$ cat src/rtl/seg_scan_mux.sv
// Time-multiplexed N-digit 7-segment driver: shadow registers, prescaled digit scan,
// per-digit decimal points, optional hex glyphs, leading-zero and inter-digit blanking.
module seg_scan_mux #(
    parameter int N_DIGITS   = 4,
    parameter int SCAN_DIV   = 1000,
    parameter int BLANK_CYC  = 1,
    parameter int HEX_MODE   = 0,
    parameter int ACTIVE_LOW = 1
) (
    input  logic                                          clk,
    input  logic                                          rst_n,
    input  logic                                          load,
    input  logic [4*N_DIGITS-1:0]                         digits_in,
    input  logic [N_DIGITS-1:0]                           dp_in,
    input  logic                                          lz_en,
    output logic [N_DIGITS-1:0]                           an,
    output logic [6:0]                                    seg,
    output logic                                          dp,
    output logic [(N_DIGITS > 1 ? $clog2(N_DIGITS) : 1)-1:0] digit_idx,
    output logic                                          frame_tick
);

    localparam int          IDX_W   = (N_DIGITS > 1) ? $clog2(N_DIGITS) : 1;
    localparam int          P_W     = $clog2(SCAN_DIV);
    localparam int unsigned LIT_CYC = SCAN_DIV - BLANK_CYC;
    localparam logic [IDX_W-1:0] K_MAX = IDX_W'(N_DIGITS - 1);
    localparam logic [P_W-1:0]   P_MAX = P_W'(SCAN_DIV - 1);
    localparam logic        INV     = (ACTIVE_LOW != 0);

    logic [4*N_DIGITS-1:0] shadow_digits;
    logic [N_DIGITS-1:0]   shadow_dp;
    logic                  shadow_lz;
    logic [P_W-1:0]        p;
    logic [IDX_W-1:0]      k;

    logic                  lit;
    logic [3:0]            cur_code;
    logic                  cur_dp;
    logic                  cur_blank;
    logic [N_DIGITS-1:0]   an_n;
    logic [6:0]            seg_n;
    logic                  dp_n;

    function automatic logic [6:0] decode(input logic [3:0] code);
        logic [6:0] g;
        case (code)
            4'd0:    g = 7'h3F;
            4'd1:    g = 7'h06;
            4'd2:    g = 7'h5B;
            4'd3:    g = 7'h4F;
            4'd4:    g = 7'h66;
            4'd5:    g = 7'h6D;
            4'd6:    g = 7'h7D;
            4'd7:    g = 7'h07;
            4'd8:    g = 7'h7F;
            4'd9:    g = 7'h6F;
            4'd10:   g = (HEX_MODE != 0) ? 7'h77 : 7'h00;
            4'd11:   g = (HEX_MODE != 0) ? 7'h7C : 7'h00;
            4'd12:   g = (HEX_MODE != 0) ? 7'h39 : 7'h00;
            4'd13:   g = (HEX_MODE != 0) ? 7'h5E : 7'h00;
            4'd14:   g = (HEX_MODE != 0) ? 7'h79 : 7'h00;
            default: g = (HEX_MODE != 0) ? 7'h71 : 7'h00;
        endcase
        return g;
    endfunction

    // Digit i is a leading zero when it and every digit above it are zero.
    always_comb begin
        cur_code  = '0;
        cur_dp    = 1'b0;
        cur_blank = 1'b0;
        an_n      = '0;
        lit       = (32'(p) < LIT_CYC);
        for (int unsigned j = 0; j < N_DIGITS; j++) begin
            if (IDX_W'(j) == k) begin
                cur_code  = shadow_digits[4*j +: 4];
                cur_dp    = shadow_dp[j];
                cur_blank = shadow_lz && (j != 0) && ((shadow_digits >> (4*j)) == '0);
                an_n[j]   = lit;
            end
        end
        seg_n = (lit && !cur_blank) ? decode(cur_code) : '0;
        dp_n  = lit && cur_dp;
    end

    always_ff @(posedge clk) begin
        if (!rst_n) begin
            shadow_digits <= '0;
            shadow_dp     <= '0;
            shadow_lz     <= 1'b0;
            p             <= '0;
            k             <= '0;
            an            <= {N_DIGITS{INV}};
            seg           <= {7{INV}};
            dp            <= INV;
            digit_idx     <= '0;
            frame_tick    <= 1'b0;
        end else begin
            if (load) begin
                shadow_digits <= digits_in;
                shadow_dp     <= dp_in;
                shadow_lz     <= lz_en;
            end
            if (p == P_MAX) begin
                p <= '0;
                k <= (k == K_MAX) ? '0 : k + 1'b1;
            end else begin
                p <= p + 1'b1;
            end
            an         <= an_n ^ {N_DIGITS{INV}};
            seg        <= seg_n ^ {7{INV}};
            dp         <= dp_n ^ INV;
            digit_idx  <= k;
            frame_tick <= (p == P_MAX) && (k == K_MAX);
        end
    end

endmodule

$ cat config.mk
export PLATFORM = ihp-sg13g2
export DESIGN_NAME = seg_scan_mux
export DESIGN_NICKNAME = d
export VERILOG_FILES = /design/src/rtl/seg_scan_mux.sv
export SDC_FILE = /design/constraint.sdc
export NUM_CORES = 1
export LEC_CHECK = 0
export BUFFER_PORTS_ARGS = -buffer_cell sg13g2_buf_2
export CAP_MARGIN = 0
export CELL_PAD_IN_SITES_DETAIL_PLACEMENT = 0
export CELL_PAD_IN_SITES_GLOBAL_PLACEMENT = 1
export CORE_MARGIN = 20
export CORE_UTILIZATION = 49
export DETAILED_ROUTE_END_ITERATION = 10
export PLACE_DENSITY = 0.95
export SLEW_MARGIN = 10
export SYNTH_ARGS = -nofsm -noshare
export SYNTH_HDL_FRONTEND = slang
export SYNTH_SLANG_ARGS = --single-unit
$ cat constraint.sdc
create_clock -name clk -period 1.9 [get_ports clk]
set_input_delay 0 -clock clk [delete_from_list [all_inputs] [get_ports clk]]
set_output_delay 0 -clock clk [all_outputs]
set_load 0.05 [all_outputs]
$ cat ihp-sg13g2_excerpts/config.mk
# Excerpt of ihp-sg13g2/config.mk
# A value set with ?= is a default, which the design's own settings replace.
export DONT_USE_CELLS += \
sg13g2_lgcp_1 \
sg13g2_sighold \
sg13g2_slgcp_1 \
sg13g2_dfrbp_2
export IO_PLACER_V ?= Metal2
export IO_PLACER_H ?= Metal3
export CORE_MARGIN ?= 17.5
export PLACE_DENSITY ?= 0.65
export MIN_ROUTING_LAYER    ?= Metal2
export MAX_ROUTING_LAYER    ?= Metal5
$ cat ihp-sg13g2_excerpts/tech.lef
# Excerpt of ihp-sg13g2/lef/sg13g2_tech.lef
LAYER Metal1
  TYPE ROUTING ;
  DIRECTION HORIZONTAL ;
  PITCH 0.42 ;
  WIDTH 0.16 ;
END Metal1
LAYER Metal2
  TYPE ROUTING ;
  DIRECTION VERTICAL ;
  PITCH 0.48 ;
  WIDTH 0.20 ;
END Metal2
LAYER Metal3
  TYPE ROUTING ;
  DIRECTION HORIZONTAL ;
  PITCH 0.42 ;
  WIDTH 0.20 ;
END Metal3
LAYER Metal4
  TYPE ROUTING ;
  DIRECTION VERTICAL ;
  PITCH 0.48 ;
  WIDTH 0.20 ;
END Metal4
LAYER Metal5
  TYPE ROUTING ;
  DIRECTION HORIZONTAL ;
  PITCH 0.42 ;
  WIDTH 0.20 ;
END Metal5
# Excerpt of ihp-sg13g2/lef/sg13g2_stdcell.lef
SITE CoreSite
  CLASS CORE ;
  SIZE 0.48 BY 3.78 ;
END CoreSite
$ cat ihp-sg13g2_excerpts/setRC.tcl
# Excerpt of ihp-sg13g2/setRC.tcl
# kohm/um and pF/um, for estimates until the routed wires are extracted.
set_layer_rc -layer Metal2 -resistance 2.53519E-03 -capacitance 1.69121E-04
set_layer_rc -layer Metal3 -resistance 1.54329E-03 -capacitance 1.82832E-04
set_layer_rc -layer Metal4 -resistance 6.31424E-04 -capacitance 1.66454E-04
set_layer_rc -layer Metal5 -resistance 6.84051E-04 -capacitance 8.57431E-05
set_wire_rc -signal -resistance 2.07259E-03 -capacitance 1.73072E-04
set_wire_rc -clock -resistance 2.48603E-03 -capacitance 1.44812E-04
$ cat ihp-sg13g2_excerpts/cells.lib
/* Excerpt of the cell library that the flow read, with its values unchanged. Cells: for some kinds
   of gate, the type with the most instances after synthesis of the first run. Some cells of the
   worst setup path after layout of the first run are included. Delay tables are given for some arcs
   of that path. Of an arc's conditions, only those that set its delay on the path are kept. Further
   tables are examples, with their first few index points only. Everything else is left out. */
/* ihp-sg13g2/lib/sg13g2_stdcell_typ_1p20V_25C.lib */
library (sg13g2_stdcell_typ_1p20V_25C) {
  delay_model : table_lookup;
  capacitive_load_unit (1,pf);
  leakage_power_unit : "1pW";
  time_unit : "1ns";
  voltage_unit : "1V";
  input_threshold_pct_fall : 50;
  input_threshold_pct_rise : 50;
  nom_temperature : 25;
  nom_voltage : 1.2;
  output_threshold_pct_fall : 50;
  output_threshold_pct_rise : 50;
  slew_lower_threshold_pct_fall : 20;
  slew_lower_threshold_pct_rise : 20;
  slew_upper_threshold_pct_fall : 80;
  slew_upper_threshold_pct_rise : 80;
  operating_conditions (sg13g2_stdcell_typ_1p20V_25C) {
    process : 1;
    temperature : 25;
    voltage : 1.2;
  }
  power_lut_template (POWER_7x7ds1) {
    variable_1 : input_transition_time;
    variable_2 : total_output_net_capacitance;
  }
  lu_table_template (TIMING_DELAY_7x7ds1) {
    variable_1 : input_net_transition;
    variable_2 : total_output_net_capacitance;
  }
  power_lut_template (passive_POWER_7x1ds1) {
    variable_1 : input_transition_time;
  }
  cell (sg13g2_a21oi_1) {
    area : 9.072;
    cell_leakage_power : 114.477;
    pin (Y) {
      direction : "output";
      function : "!((A1*A2)+B1)";
      max_capacitance : 0.3;
      internal_power () {
        related_pin : "B1";
        rise_power (POWER_7x7ds1) {
          index_1 ("0.0186, 0.0966");
          index_2 ("0.001, 0.0234");
          values ( \
            "0.00220478, 0.00264468", \
            "0.00214634, 0.00240001" \
          );
        }
      }
    }
    pin (A1) {
      direction : "input";
      capacitance : 0.00301392;
    }
    pin (A2) {
      direction : "input";
      capacitance : 0.00304949;
    }
    pin (B1) {
      direction : "input";
      capacitance : 0.00287829;
    }
  }
  cell (sg13g2_buf_1) {
    area : 7.2576;
    cell_leakage_power : 110.317;
    pin (X) {
      direction : "output";
      function : "A";
      max_capacitance : 0.3;
    }
    pin (A) {
      direction : "input";
      capacitance : 0.00226339;
    }
  }
  cell (sg13g2_dfrbpq_1) {
    area : 48.9888;
    cell_leakage_power : 510.516;
    pin (Q) {
      direction : "output";
      function : "IQ";
      max_capacitance : 0.3;
      timing () {
        related_pin : "CLK";
        timing_sense : non_unate;
        timing_type : rising_edge;
        cell_rise (TIMING_DELAY_7x7ds1) {
          index_1 ("0.0186, 0.0966, 0.174, 0.3294, 0.6408, 1.263, 2.5074");
          index_2 ("0.001, 0.0234, 0.039, 0.0648, 0.108, 0.18, 0.3");
          values ( \
            "0.156312, 0.221556, 0.264872, 0.336742, 0.456284, 0.655461, 0.98727", \
            "0.193883, 0.259702, 0.303134, 0.374646, 0.494267, 0.693571, 1.02603", \
            "0.219552, 0.28525, 0.328671, 0.400172, 0.519756, 0.718981, 1.05283", \
            "0.258003, 0.323679, 0.367198, 0.438686, 0.558207, 0.75734, 1.0894", \
            "0.313349, 0.378983, 0.422406, 0.494019, 0.613563, 0.812697, 1.14462", \
            "0.389671, 0.455303, 0.498808, 0.570266, 0.689911, 0.889149, 1.22102", \
            "0.492522, 0.55849, 0.601935, 0.673454, 0.793027, 0.992345, 1.32417" \
          );
        }
      }
    }
    pin (CLK) {
      direction : "input";
      capacitance : 0.00276968;
      internal_power () {
        rise_power (passive_POWER_7x1ds1) {
          index_1 ("0.0186, 0.0966");
          values ( \
            "0.0110468, 0.0106605" \
          );
        }
      }
    }
    pin (D) {
      direction : "input";
      capacitance : 0.00141962;
    }
    pin (RESET_B) {
      direction : "input";
      capacitance : 0.00508666;
    }
    ff (IQ,IQN) {
      clear : "RESET_B'";
      clocked_on : "CLK";
      next_state : "D";
    }
  }
  cell (sg13g2_mux4_1) {
    area : 38.1024;
    pin (X) {
      direction : "output";
      function : "(A0*(!S0*!S1))+(A1*(S0*!S1))+(A2*(!S0*S1))+(A3*(S0*S1))";
      max_capacitance : 0.3;
      timing () {
        related_pin : "S0";
        timing_sense : negative_unate;
        timing_type : combinational;
        when : "(A2 * !A3 * S1)";
        cell_fall (TIMING_DELAY_7x7ds1) {
          index_1 ("0.0186, 0.0966, 0.174, 0.3294, 0.6408, 1.263, 2.5074");
          index_2 ("0.001, 0.0234, 0.039, 0.0648, 0.108, 0.18, 0.3");
          values ( \
            "0.194835, 0.275779, 0.316005, 0.376246, 0.473544, 0.633285, 0.898353", \
            "0.234428, 0.315231, 0.355565, 0.416041, 0.513167, 0.672991, 0.938279", \
            "0.259685, 0.3404, 0.380296, 0.440952, 0.538142, 0.697789, 0.963171", \
            "0.296848, 0.377372, 0.417106, 0.477745, 0.574825, 0.734406, 0.999884", \
            "0.352369, 0.433161, 0.472763, 0.533236, 0.630368, 0.789764, 1.05485", \
            "0.432988, 0.514317, 0.554269, 0.61458, 0.711835, 0.871289, 1.13639", \
            "0.545097, 0.628162, 0.66899, 0.729649, 0.827378, 0.987331, 1.25271" \
          );
        }
      }
    }
    pin (A0) {
      direction : "input";
      capacitance : 0.0027824;
    }
    pin (A1) {
      direction : "input";
      capacitance : 0.00275974;
    }
    pin (A2) {
      direction : "input";
      capacitance : 0.00278105;
    }
    pin (A3) {
      direction : "input";
      capacitance : 0.00284281;
    }
    pin (S0) {
      direction : "input";
      capacitance : 0.00824878;
    }
    pin (S1) {
      direction : "input";
      capacitance : 0.00501805;
    }
  }
  cell (sg13g2_nand2_1) {
    area : 7.2576;
    cell_leakage_power : 81.2456;
    pin (Y) {
      direction : "output";
      function : "!(A*B)";
      max_capacitance : 0.3;
      timing () {
        related_pin : "B";
        timing_sense : negative_unate;
        timing_type : combinational;
        cell_rise (TIMING_DELAY_7x7ds1) {
          index_1 ("0.0186, 0.0966, 0.174, 0.3294, 0.6408, 1.263, 2.5074");
          index_2 ("0.001, 0.0234, 0.039, 0.0648, 0.108, 0.18, 0.3");
          values ( \
            "0.0264791, 0.090237, 0.133536, 0.204924, 0.324401, 0.523744, 0.855106", \
            "0.0522366, 0.133473, 0.178013, 0.249646, 0.36911, 0.568743, 0.899858", \
            "0.0659379, 0.1681, 0.217453, 0.29175, 0.411651, 0.610547, 0.942475", \
            "0.0840519, 0.222351, 0.284003, 0.369849, 0.497313, 0.699015, 1.03054", \
            "0.106256, 0.301444, 0.384298, 0.495999, 0.649235, 0.869541, 1.20945", \
            "0.131124, 0.403961, 0.522651, 0.673976, 0.877915, 1.15026, 1.53505", \
            "0.154918, 0.530652, 0.699457, 0.919187, 1.20134, 1.57142, 2.06205" \
          );
        }
      }
    }
    pin (A) {
      direction : "input";
      capacitance : 0.00288593;
    }
    pin (B) {
      direction : "input";
      capacitance : 0.00297812;
    }
  }
  cell (sg13g2_nor2_1) {
    area : 7.2576;
    cell_leakage_power : 82.9235;
    pin (Y) {
      direction : "output";
      function : "!(A+B)";
      max_capacitance : 0.3;
    }
    pin (A) {
      direction : "input";
      capacitance : 0.00304068;
    }
    pin (B) {
      direction : "input";
      capacitance : 0.00291906;
    }
  }
}
== Yosys cells after proc, flatten, opt, wreduce, memory -nomap -nowiden ==
Memory sizes are Yosys's and may differ from the RTL's.
Index checks and enable logic that the tools add are counted.

* Flip-flop bits (word level): 48
* Bits in read-only memories: 112
* Input bits: 24
* Output and inout bits: 15
* Word-level logic and storage cells: 52
* Memories kept: 1

* $add $sub $neg: 2
* $lt $le $gt $ge: 1
* Equal/unequal tests: 5
* Multiplexer cells: 17
* Bitwise logic cells: 4
* Reductions and logical operators: 12

{| class="wikitable"
|+ Memories
! name !! depth !! bits a word !! read ports !! clocked after Yosys merged registers in !! write ports !! RTL line !! source
|-
| (no name shown) || 16 || 7 || 1 || 0 || 0 || 46 || <nowiki>case (code)</nowiki>
|}

{| class="wikitable"
|+ Operators with widths
! cell !! number
|-
| 16-bit zero test || 3
|-
| 4-bit two-way mux || 4
|-
| 1-bit two-way mux || 11
|-
| 10-bit by 1-bit adder with 10-bit output, second input constant || 1
|-
| 10-bit equality test, second input constant || 1
|-
| 10-bit less-than comparator, second input constant || 1
|-
| 7-bit two-way mux || 1
|-
| 7-bit NOT || 1
|-
| 1-bit logical AND || 6
|-
| 2-bit equality test, first input constant || 2
|-
| 4-bit NOT || 1
|-
| 2-bit by 1-bit adder with 2-bit output, second input constant || 1
|-
| 1-bit by 2-bit equality test with 1-bit output, first input constant || 1
|-
| 2-bit equality test, second input constant || 1
|-
| 2-bit zero test || 1
|-
| 2-bit two-way mux || 1
|-
| 1-bit NOT || 2
|-
| 2-bit OR reduction || 1
|-
| 1-bit zero test || 1
|}

== Depth between registers and ports, before layout ==
Gate-level depths: netlist of the first run.

* Depth in word-level cells: 9
* Gate-level depth with buffers: 6
* Depth with buffers taken out: 5

== Least setup slack after synthesis of the first run ==
No wires, ideal clock.

* Kind: register to register
* From: register k[0]
* To: register seg[3]
* Setup time: 135 ps
* Arrival time: 885 ps
* Required time: 1765 ps
* Slack: 880 ps
* Stages on the path, launching flop included: 7
* Path buffers: 1
* Clock period less this slack: 1020 ps
* Cell sequence: dfrbpq_1 -> buf_8 -> mux4_1 -> inv_2 -> mux2_1 -> nand2_1 -> nand4_1

* Cells in the longest elaborated chain, start to end: 8
* Elaborated cells on any way between the ends: 16
* Those cells by class: eq/ne (3); mux (8); bitwise (1); reduce/logical (3); memory (1)

{| class="wikitable"
|+ RTL lines
! element !! RTL line !! source
|-
| from (decl) || 34 || <nowiki>logic [IDX_W-1:0] k;</nowiki>
|-
| from (signal assigned) || 106 || <nowiki>k <= (k == K_MAX) ? '0 : k + 1'b1;</nowiki>
|-
| 2-bit zero test or 1-bit by 2-bit equality test with 1-bit output (tied branches) || 75 || <nowiki>if (IDX_W'(j) == k) begin</nowiki>
|-
| 4-bit two-way mux or 1-bit two-way mux (tied branches) (3 in a row) || 75 ||
|-
| 4-bit two-way mux or 1-bit zero test (tied branches) || 75, 82 ||
|-
| memory 16 x 7 bit or 1-bit logical AND (tied branches) || - ||
|-
| 7-bit two-way mux (*) || 82 || <nowiki>seg_n = (lit && !cur_blank) ? decode(cur_code) : '0;</nowiki>
|-
| 7-bit NOT (no line) (*) || - ||
|-
| to (signal assigned) || 94 || <nowiki>seg <= {7{INV}};</nowiki>
|-
| to (signal assigned) || 111 || <nowiki>seg <= seg_n ^ {7{INV}};</nowiki>
|-
| to (decl) || 17 || <nowiki>output logic [6:0] seg,</nowiki>
|}

Mark *: on every way between the ends. The rest lies on a longest branch, timed or not.
A chain may end at the register's enable or synchronous reset.

== Final worst setup path of the first run ==
Ends and elaborated chain as after synthesis.

== The excerpt's cells in the synthesized netlist of the first run ==
{| class="wikitable"
|+ Instances and area
! cell !! number !! area of all instances (µm²)
|-
| dfrbpq_1 || 48 || 2351.5
|-
| nand2_1 || 32 || 232.2
|-
| a21oi_1 || 28 || 254.0
|-
| nor2_1 || 15 || 108.9
|-
| buf_1 || 10 || 72.6
|-
| mux4_1 || 5 || 190.5
|-
| types not in the excerpt (22) || 78 || 825.6
|-
| all cells || 216 || 4035.2
|}

== Worst setup path after layout of the first run, arc by arc ==
With extracted wires. A load is pins plus wire; the timer also models wire resistance, so a delay can differ from the table's value at that load.

* Kind: register to register
* Launch clock arrival: 0.2321 ns

{| class="wikitable"
|+ Arc by arc
! cell !! arc !! edges !! wire delay to the input (ns) !! input slew (ns) !! fanout !! output load (pF) !! arc delay (ns) !! arrival at the output (ns)
|-
| dfrbpq_1 || CLK to Q || rise to rise || 0.0000 || 0.0466 || 8 || 0.0656 || 0.3519 || 0.5840
|-
| mux4_1 || S0 to X || rise to fall || 0.0009 || 0.2689 || 7 || 0.0339 || 0.3894 || 0.9743
|-
| inv_2 || A to Y || fall to rise || 0.0005 || 0.1310 || 3 || 0.0178 || 0.0752 || 1.0500
|-
| mux2_1 || S to X || rise to fall || 0.0001 || 0.0609 || 1 || 0.0052 || 0.1691 || 1.2193
|-
| nand2_1 || B to Y || fall to rise || 0.0001 || 0.0409 || 1 || 0.0038 || 0.0425 || 1.2618
|-
| nand4_1 || C to Y || rise to fall || 0.0000 || 0.0326 || 1 || 0.0027 || 0.0975 || 1.3594
|}

* Arrival time: 1.3594 ns
* Required time: 1.9975 ns
* Slack: 0.6381 ns

==> impl_metrics.env, run 1 <==
export IMPL_yosysMostFrequentCell="dfrbpq_1"
export IMPL_finalCriticalPeriod_ns=1.262
export IMPL_power_total_mw=1.957
export IMPL_cts_root_buf="buf_4"
export IMPL_place_gp_congestion=0.5245
export IMPL_metal4_length_um=44
export IMPL_power_density_mw_per_mm2=374.6
export IMPL_p_seq_share_pct=71.9
export IMPL_cp_end_kind="register"
export IMPL_tightest_slew_ns=0.2689
export IMPL_ios=39
export IMPL_grt_max_degree=9
export IMPL_drt_iter0_drc=55
export IMPL_dpl_hpwl_mm=4.869
export IMPL_synth_area_leaders="dfrbpq_1, a21oi_1, nand2_1"
export IMPL_slew_headroom_pct=89.28
export IMPL_status="complete, no violations"
export IMPL_p_leak_nw=189.0
export IMPL_synthToLayoutAreaGrowth_pct=29.50
export IMPL_io_buffers=38
export IMPL_synth_top_area_share_pct=58.27
export IMPL_critical_path_startpoint="k[0]$_SDFFE_PN0P_"
export IMPL_grt_overflow_total=0
export IMPL_routed_wl_mm=6.569
export IMPL_syn_area_mm2=0.004035
export IMPL_post_cts_setup_buffer_count=0
export IMPL_top_layer_used="Metal4"
export IMPL_rsz0062_at_grt="no"
export IMPL_synth_main_ff_cell="dfrbpq_1"
export IMPL_yosys_warnings=1
export IMPL_crit_required_ns=2.00
export IMPL_rr_startpoint="k[0]$_SDFFE_PN0P_"
export IMPL_seq_area_frac_synth_pct=58.27
export IMPL_grt_pass1_wl_mm=10.84
export IMPL_finalMaxSlewViolations=0
export IMPL_ys_ff_latch=48
export IMPL_setup_viol=0
export IMPL_cts_max_path_buffers=2
export IMPL_clkTransAtPathRegs_ns=0.05
export IMPL_startpoint_type="register"
export IMPL_p_int_mw=1.648
export IMPL_die_area_mm2=0.01709
export IMPL_clk_latency_ns=0.23
export IMPL_pwr_share_comb_pct=8.8
export IMPL_period_share_pct=66.42
export IMPL_hold_violations=0
export IMPL_drc_errors=0
export IMPL_grt_usage_pct=5.569
export IMPL_cts_tree="done"
export IMPL_holdBufCountCts=23
export IMPL_clock_skew_ns=0.004416
export IMPL_viasPerCell=5.152
export IMPL_cts_sinks=48
export IMPL_path_class="register to register"
export IMPL_final_nets=361
export IMPL_cts_resized=0
export IMPL_slowest_stage="mux4_1"
export IMPL_reg2reg_slack_ns=0.64
export IMPL_h_tree_depth=3
export IMPL_ys_types=28
export IMPL_stdcell_count=335
export IMPL_nWellTaps=0
export IMPL_drive_gt1_share_pct=15.82
export IMPL_ir_worst_vdd_uv=6915
export IMPL_routedWlPerCell_um=19.61
export IMPL_numCtsBuffers=9
export IMPL_rows=23
export IMPL_holdWs_ns=0.08926
export IMPL_ys_top_cells_by_count="dfrbpq_1, nand2_1, a21oi_1"
export IMPL_drv_cap=0
export IMPL_route_metal3_wl_mm=2.733
export IMPL_setup_ws_ns=0.6381
export IMPL_pre_cts_ws_ns=0.6506
export IMPL_hold_path_class="primary input to register"
export IMPL_fin_tns_setup_ns=0
export IMPL_die_y_um=130.7
export IMPL_antenna_cells=0
export IMPL_max_stage_delay_ns=0.39
export IMPL_switchingPower_mw=0.3089
export IMPL_crit_arrival_ns=1.36
export IMPL_avgSynthCellArea_um2=18.68
export IMPL_die_w_um=130.7
export IMPL_hold_start="load"
export IMPL_vias=1726
export IMPL_dr_pass1_iters=4
export IMPL_ant_nets=0
export IMPL_crit_fanout=8
export IMPL_core_area_mm2=0.007845
export IMPL_drv_fanout=0
export IMPL_netlist_instances=216
export IMPL_place_inst=303
export IMPL_max_freq_ghz=0.7924
export IMPL_start_util_pct=51.43
export IMPL_grt_pass1_vias=1811
export IMPL_clockPowerShare_pct=19.3
export IMPL_swShare_pct=15.78
export IMPL_crit_path_cell_trace="mux4_1 > inv_2 > mux2_1 > nand2_1 > nand4_1"
export IMPL_antenna_found_initial=0
export IMPL_wirelength_metal2_mm=3.790
export IMPL_synth_largest_area_cell="dfrbpq_1"
## final timing paths
path	end	depth (start not counted)
setup / recovery	seg[3]$_SDFF_PN1_	5
hold reg to reg	p[0]$_SDFF_PP0_	1
hold / removal	shadow_digits[1]$_SDFFE_PN0P_	4
setup reg to reg	seg[3]$_SDFF_PN1_	5
## cell usage in the layout (no fill, tap or decap)
cell,n
dfrbpq_1,48
tiehi,48
buf_2,38
nand2_1,32
a21oi_1,28
nand2b_1,25
dlygate4sd3_1,23
nor2_1,15
buf_1,13
buf_4,9
nand3_1,7
xor2_1,6
mux4_1,5
o21ai_1,5
xnor2_1,5
inv_1,4
nor2b_2,3
nor4_1,3
and2_1,3
or2_1,2
nor2b_1,2
nand4_1,2
and4_1,2
nand3b_1,1
inv_2,1
nor2_2,1
nor3_1,1
mux2_1,1
nor4_2,1
and3_1,1
## flip-flops by register name, indices dropped and copies added, names as in the netlist, 2 cells and up
signal / cells
shadow_digits: 16
p: 10
seg: 7
an: 4
shadow_dp: 4
digit_idx: 2
k: 2
## cells by family (layout without fill, tap and decap cells)
group | after synthesis | in the layout | synth area share [%]
xor+xnor | 11 | 11 | 3.957
flops | 48 | 48 | 58.27
buf+inv | 16 | 88 | 3.103
other cells | 1 | 48 | 0.1799
mux | 6 | 6 | 5.171
simple gates | 101 | 101 | 21.90
compound gates | 33 | 33 | 7.419
## power by group through the flow
| stage | Sequential (mW) | Clock [mW] | Combinational [mW] |
|---|---|---|---|
| final | 1.41 | 0.378 | 0.172 |
| after global routing | 1.41 | 0.422 | 0.188 |
| after CTS | 1.41 | 0.390 | 0.169 |
| after detailed placement | 1.42 | 0 | 0.141 |
| after global placement | 1.42 | 0 | 0.138 |
| after floorplan | 1.44 | 0 | 0.0739 |
## worst max-delay path: cells and delay by family, from the launching register on
| kind | cells | cell delay [ns] |
|---|---|---|
| buffers and inverters | 1 | 0.08 |
| AND/OR/NAND/NOR | 2 | 0.14 |
| flip-flops | 1 | 0.35 |
| multiplexers | 2 | 0.56 |
## per-layer routing
| layer | vias to the layer above | GRT usage, % |
|---|---|---|
| Metal5 | - | 0 |
| Metal4 | 0 | 0 |
| Metal3 | 16 | 7.639 |
| Metal2 | 754 | 15.72 |
| Metal1 | 956 | - |
## final cells by class
class / count / area, um2
fill: 404 / 2620
sequential: 48 / 2351
multi-input combinational: 151 / 1551
timing repair buffer: 74 / 814.7
tie: 48 / 348.4
clock buffer: 9 / 130.6
inverter: 5 / 29.03
## through the flow
stage	instance area, um2	utilization, %
2_1_floorplan	4376	-
3_3_place_gp	4719	60.15
3_5_place_dp	4719	60.15
4_1_cts	5225	66.61
5_1_grt	5225	66.61
6_report	5225	66.61
No activity file was read; power rests on OpenSTA's default activity.
==> inputs of run 2 (changes only) <==
- CORE_UTILIZATION: 49 -> 41
- PLACE_DENSITY: 0.95 -> 0.86
- clock period: 1.9 -> 1.15 ns (I/O delays scaled with it)
==> run 2 against run 1 <==
  * Sequential power up 65%
  * Largest cell class unchanged
  * Count of clock-buffer cells in the layout unchanged
  * Highest routed layer unchanged
  * First-iteration DRC count up 11%
  * Critical endpoint unchanged
  * Largest power group unchanged
  * Register-to-register slack worse by 0.58 ns
  * Critical path type unchanged
  * Combinational power up 63%
==> impl_metrics.env, run 2 (synthesis gave the netlist of run 1 again) <==
export IMPL_reg2reg_depth=5
export IMPL_period_share_pct=94.98
export IMPL_final_nets=363
export IMPL_crit_fanout=7
export IMPL_rsz0062_at_grt="no"
export IMPL_fillers=516
export IMPL_io_buffers=38
export IMPL_tightest_slew_ns=0.2158
export IMPL_crit_required_ns=1.25
export IMPL_startpoint_type="register"
export IMPL_crit_arrival_ns=1.19
export IMPL_clk_latency_ns=0.23
export IMPL_hold_start="load"
export IMPL_drv_cap=0
export IMPL_numCtsBuffers=9
export IMPL_synthToLayoutAreaGrowth_pct=29.68
export IMPL_cts_max_path_buffers=2
export IMPL_cts_root_buf="buf_4"
export IMPL_finalMaxSlewViolations=0
export IMPL_die_y_um=139.2
export IMPL_viasPerCell=5.024
export IMPL_stdcell_count=337
export IMPL_largestRegisters="shadow_digits (16), p (10), seg (7)"
export IMPL_max_freq_ghz=0.9155
export IMPL_antenna_found_initial=0
export IMPL_p_leak_nw=282.4
export IMPL_dr_pass1_iters=6
export IMPL_drt_iter0_drc=61
export IMPL_hold_end="shadow_digits[12]$_SDFFE_PN0P_"
export IMPL_die_w_um=139.2
export IMPL_ant_nets=0
export IMPL_start_util_pct=43.18
export IMPL_rows=25
export IMPL_h_tree_depth=3
export IMPL_r2r_end="seg[3]$_SDFF_PN1_"
export IMPL_rr_startpoint="k[0]$_SDFFE_PN0P_"
export IMPL_cts_sinks=48
export IMPL_power_density_mw_per_mm2=616.8
export IMPL_final_common_cell="tiehi"
export IMPL_place_inst=304
export IMPL_antenna_cells=0
export IMPL_regMostFlops="shadow_digits"
export IMPL_hold_path_class="primary input to register"
export IMPL_grt_usage_pct=4.705
export IMPL_core_area_mm2=0.009344
export IMPL_setup_viol=0
export IMPL_grt_pass1_wl_mm=10.13
export IMPL_ir_worst_vdd_uv=4119
export IMPL_cts_tree="done"
export IMPL_drive_gt1_share_pct=16.02
export IMPL_slew_headroom_pct=91.39
export IMPL_clkTransAtPathRegs_ns=0.04
export IMPL_hold_depth=3
export IMPL_nWellTaps=0
export IMPL_reg2reg_slack_ns=0.06
export IMPL_grt_max_degree=9
export IMPL_grt_overflow_total=0
export IMPL_drc_errors=0
export IMPL_hold_violations=0
export IMPL_largest_reg_flops=16
export IMPL_vias=1693
export IMPL_dpl_hpwl_mm=4.929
export IMPL_routedWlPerCell_um=19.47
export IMPL_finalCriticalPeriod_ns=1.092
export IMPL_cp_end_kind="register"
export IMPL_routed_wl_mm=6.562
export IMPL_die_area_mm2=0.01938
export IMPL_clock_skew_ns=0.005322
export IMPL_path_class="register to register"
export IMPL_grt_pass1_vias=1706
export IMPL_status="complete, no violations"
export IMPL_layout_common_cells="tiehi, dfrbpq_1, buf_2"
export IMPL_drv_fanout=0
export IMPL_place_gp_congestion=0.4943
export IMPL_ios=39
export IMPL_holdWs_ns=0.02553
==> run 2: repair_timing <==
| item | in CTS | in global routing |
|---|---|---|
| resized for setup | 1 | 0 |
| endpoints found under the setup margin | 2 | 1 |
| hold buffers | 22 | 0 |
| pin swaps | 0 | 0 |
| endpoints found under the hold margin | 24 | 0 |
| setup buffers | 1 | 1 |
==> run 2: power breakdown <==
part	switching [mW]	internal, mW
logic	0.145	0.136
registers	0.0271	2.30
clock network	0.333	0.287
==> run 2: through the flow <==
step	power [mW]	TNS [ns]	area [um2]	setup WS, ns	utilization, %
6_report	3.228	0	5233	0.05773	56.00
5_1_grt	3.341	0	5233	0.009699	56.00
4_1_cts	3.260	0	5225	0.05957	55.92
3_5_place_dp	2.586	-0.04741	4727	-0.02710	50.58
3_3_place_gp	2.582	0	4727	0.01114	50.58
2_1_floorplan	2.506	0	4376	0.1295	-
==> run 2: area by class of cell <==
| class | count | area (um2) | share of cell area, % |
|---|---|---|---|
| Clock buffer | 9 | 130.6 | 2.497 |
| Sequential cell | 48 | 2353 | 44.97 |
| Inverter | 5 | 29.03 | 0.5548 |
| Tie cell | 48 | 348.4 | 6.657 |
| Multi-Input combinational cell | 151 | 1551 | 29.65 |
| Timing Repair Buffer | 76 | 820.1 | 15.67 |
==> run 2: worst max-delay path, cell delays in order, from the launching register on <==
cell and delay (ns):
dfrbpq_2 0.26, mux4_1 0.32, nand2_1 0.10, inv_1 0.04, o21ai_1 0.11, nand4_1 0.12
==> run 2: how the worst max path moves through the flow <==
stage,start,end,cells past startpoint
final,k[0]$_SDFFE_PN0P_,seg[3]$_SDFF_PN1_,5
after global routing,k[0]$_SDFFE_PN0P_,seg[3]$_SDFF_PN1_,5
after CTS,k[0]$_SDFFE_PN0P_,seg[3]$_SDFF_PN1_,5
after detailed placement,k[0]$_SDFFE_PN0P_,seg[3]$_SDFF_PN1_,5
after global placement,k[0]$_SDFFE_PN0P_,seg[3]$_SDFF_PN1_,5
after floorplan,k[0]$_SDFFE_PN0P_,seg[3]$_SDFF_PN1_,6
==> run 2: metal layers <==
| layer | global-route usage (%) | vias to the layer above | wire, um |
|---|---|---|---|
| Metal3 | 7.174 | 17 | 2901 |
| Metal2 | 12.29 | 719 | 3558 |
| Metal5 | 0 | - | 0 |
| Metal4 | 0 | 0 | 102 |
| Metal1 | - | 957 | - |
==> inputs of run 3 (changes only) <==
- REMOVE_ABC_BUFFERS: unset -> 1
==> run 3 against run 2 <==
  * Maximum frequency shrank 2.5%
  * Critical endpoint unchanged
  * Setup slack lost 0.028 ns
  * Non-clock buffer count is 3 higher
  * Via count up 0.47%
  * Register-to-register slack got worse by 0.03 ns
  * Hold slack better by 0.0039 ns
  * Wire length is 4.6% lower
  * Die area unchanged
  * Clock power rose by 1%
  * Clock skew down 0.0020 ns
==> impl_metrics.env, run 3 (synthesis gave the netlist of run 1 again) <==
export IMPL_crit_fanout=7
export IMPL_rows=25
export IMPL_drv_cap=0
export IMPL_io_buffers=38
export IMPL_ir_worst_vdd_uv=10030
export IMPL_period_share_pct=97.38
export IMPL_drt_iter0_drc=54
export IMPL_place_gp_congestion=0.4850
export IMPL_r2r_end="seg[3]$_SDFF_PN1_"
export IMPL_grt_max_degree=9
export IMPL_drc_errors=0
export IMPL_status="complete, no violations"
export IMPL_critical_path_startpoint="k[0]$_SDFFE_PN0P_"
export IMPL_vias=1701
export IMPL_clk_latency_ns=0.23
export IMPL_crit_required_ns=1.24
export IMPL_setup_ws_ns=0.03009
export IMPL_finalMaxSlewViolations=0
export IMPL_cts_max_path_buffers=2
export IMPL_drv_fanout=0
export IMPL_die_area_mm2=0.01938
export IMPL_routedWlPerCell_um=18.41
export IMPL_finalCriticalPeriod_ns=1.120
export IMPL_clkTransAtPathRegs_ns=0.04
export IMPL_max_freq_ghz=0.8929
export IMPL_slowest_stage="mux4_1"
export IMPL_holdWs_ns=0.02939
export IMPL_cts_root_buf="buf_4"
export IMPL_max_stage_delay_ns=0.33
export IMPL_pre_cts_ws_ns=-0.03216
export IMPL_reg2reg_slack_ns=0.03
export IMPL_largest_reg_flops=16
export IMPL_dpl_cell_area_mm2=0.004741
export IMPL_hold_path_class="primary input to register"
export IMPL_ant_nets=0
export IMPL_final_common_cell="tiehi"
export IMPL_nWellTaps=0
export IMPL_rsz0062_at_grt="yes"
export IMPL_numCtsBuffers=9
export IMPL_die_w_um=139.2
export IMPL_crit_path_cell_trace="mux4_1 > nor2b_2 > mux2_1 > nand2_1 > nand4_1"
export IMPL_largestRegisters="shadow_digits (16), p (10), seg (7)"
export IMPL_post_route_util_pct=56.37
export IMPL_grt_usage_pct=4.742
export IMPL_p_leak_nw=281.5
export IMPL_antenna_found_initial=0
export IMPL_clock_skew_ns=0.003335
export IMPL_die_y_um=139.2
export IMPL_cp_end_kind="register"
export IMPL_fin_area_mm2=0.005267
export IMPL_ios=39
export IMPL_h_tree_depth=3
export IMPL_layout_common_cells="tiehi, dfrbpq_1, buf_2"
export IMPL_tightest_slew_ns=0.2193
export IMPL_rr_startpoint="k[0]$_SDFFE_PN0P_"
export IMPL_power_density_mw_per_mm2=613.7
export IMPL_grt_pass1_wl_mm=10.31
export IMPL_setup_viol=0
export IMPL_startpoint_type="register"
export IMPL_synthToLayoutAreaGrowth_pct=30.53
export IMPL_routed_wl_mm=6.258
export IMPL_hold_violations=0
export IMPL_reg2reg_depth=5
export IMPL_antenna_cells=0
export IMPL_grt_overflow_total=0
export IMPL_crit_end="seg[3]$_SDFF_PN1_"
export IMPL_power_total_mw=3.233
export IMPL_start_util_pct=43.18
export IMPL_path_class="register to register"
export IMPL_dpl_hpwl_mm=4.711
export IMPL_cts_sinks=48
export IMPL_viasPerCell=5.003
export IMPL_drive_gt1_share_pct=16.18
export IMPL_final_nets=366
export IMPL_cts_tree="done"
export IMPL_core_area_mm2=0.009344
export IMPL_grt_pass1_vias=1821
export IMPL_dr_pass1_iters=4
export IMPL_regMostFlops="shadow_digits"
export IMPL_crit_arrival_ns=1.21
export IMPL_slew_headroom_pct=91.25
-- run 3: cell type report --
class	instances	area, um2
timing repair buffer	79	851.0
fill	511	4077
sequential	48	2353
multi-input combinational	151	1555
inverter	5	29.03
tie	48	348.4
clock buffer	9	130.6
-- run 3: per-stage QoR --
step | cells | TNS [ns]
floorplan | 252 | -0.1505
global placement | 306 | 0
detailed placement | 306 | -0.03216
CTS | 338 | 0
global route | 340 | -0.01647
finish | 340 | 0
-- run 3: power breakdown --
| group | internal (mW) | switching (mW) |
|---|---|---|
| clock network | 0.287 | 0.339 |
| registers | 2.30 | 0.0254 |
| logic | 0.139 | 0.143 |
| total | 2.73 | 0.507 |
-- run 3: worst max-delay path, delay by kind of cell, from the launching register on --
kind / cells / cell delay [ns]
and+or+nand+nor: 3 / 0.27
muxes: 2 / 0.45
DFF: 1 / 0.26
-- run 3: worst min-delay path by stage --
stage | start | end | slack [ns] | cells after the start
floorplan | rst_n | digit_idx[0]$_SDFF_PN0_ | 0.09 | 1
global placement | dp_in[0] | shadow_dp[0]$_SDFFE_PN0P_ | 0.17 | 3
detailed placement | dp_in[0] | shadow_dp[0]$_SDFFE_PN0P_ | 0.18 | 3
CTS | rst_n | p[9]$_SDFF_PP0_ | 0.02 | 3
global route | rst_n | p[9]$_SDFF_PP0_ | 0.02 | 3
finish | rst_n | p[9]$_SDFF_PP0_ | 0.03 | 3
-- run 3: what timing repair did --
item | CTS | global route
hold endpoints to repair | 24 | 0
pin swaps | 0 | 1
setup endpoints to repair | 1 | 2
hold buffers | 23 | 0
resized for setup | 1 | 1
setup buffers | 0 | 2
-- run 3: layer usage --
layer,GRT usage (%),part of all wire (%),vias up,wire length (um)
Metal1,-,-,971,-
Metal2,12.41,55,720,3457
Metal3,7.210,44,10,2754
Metal4,0,0.74,0,46
Metal5,0,0,-,0
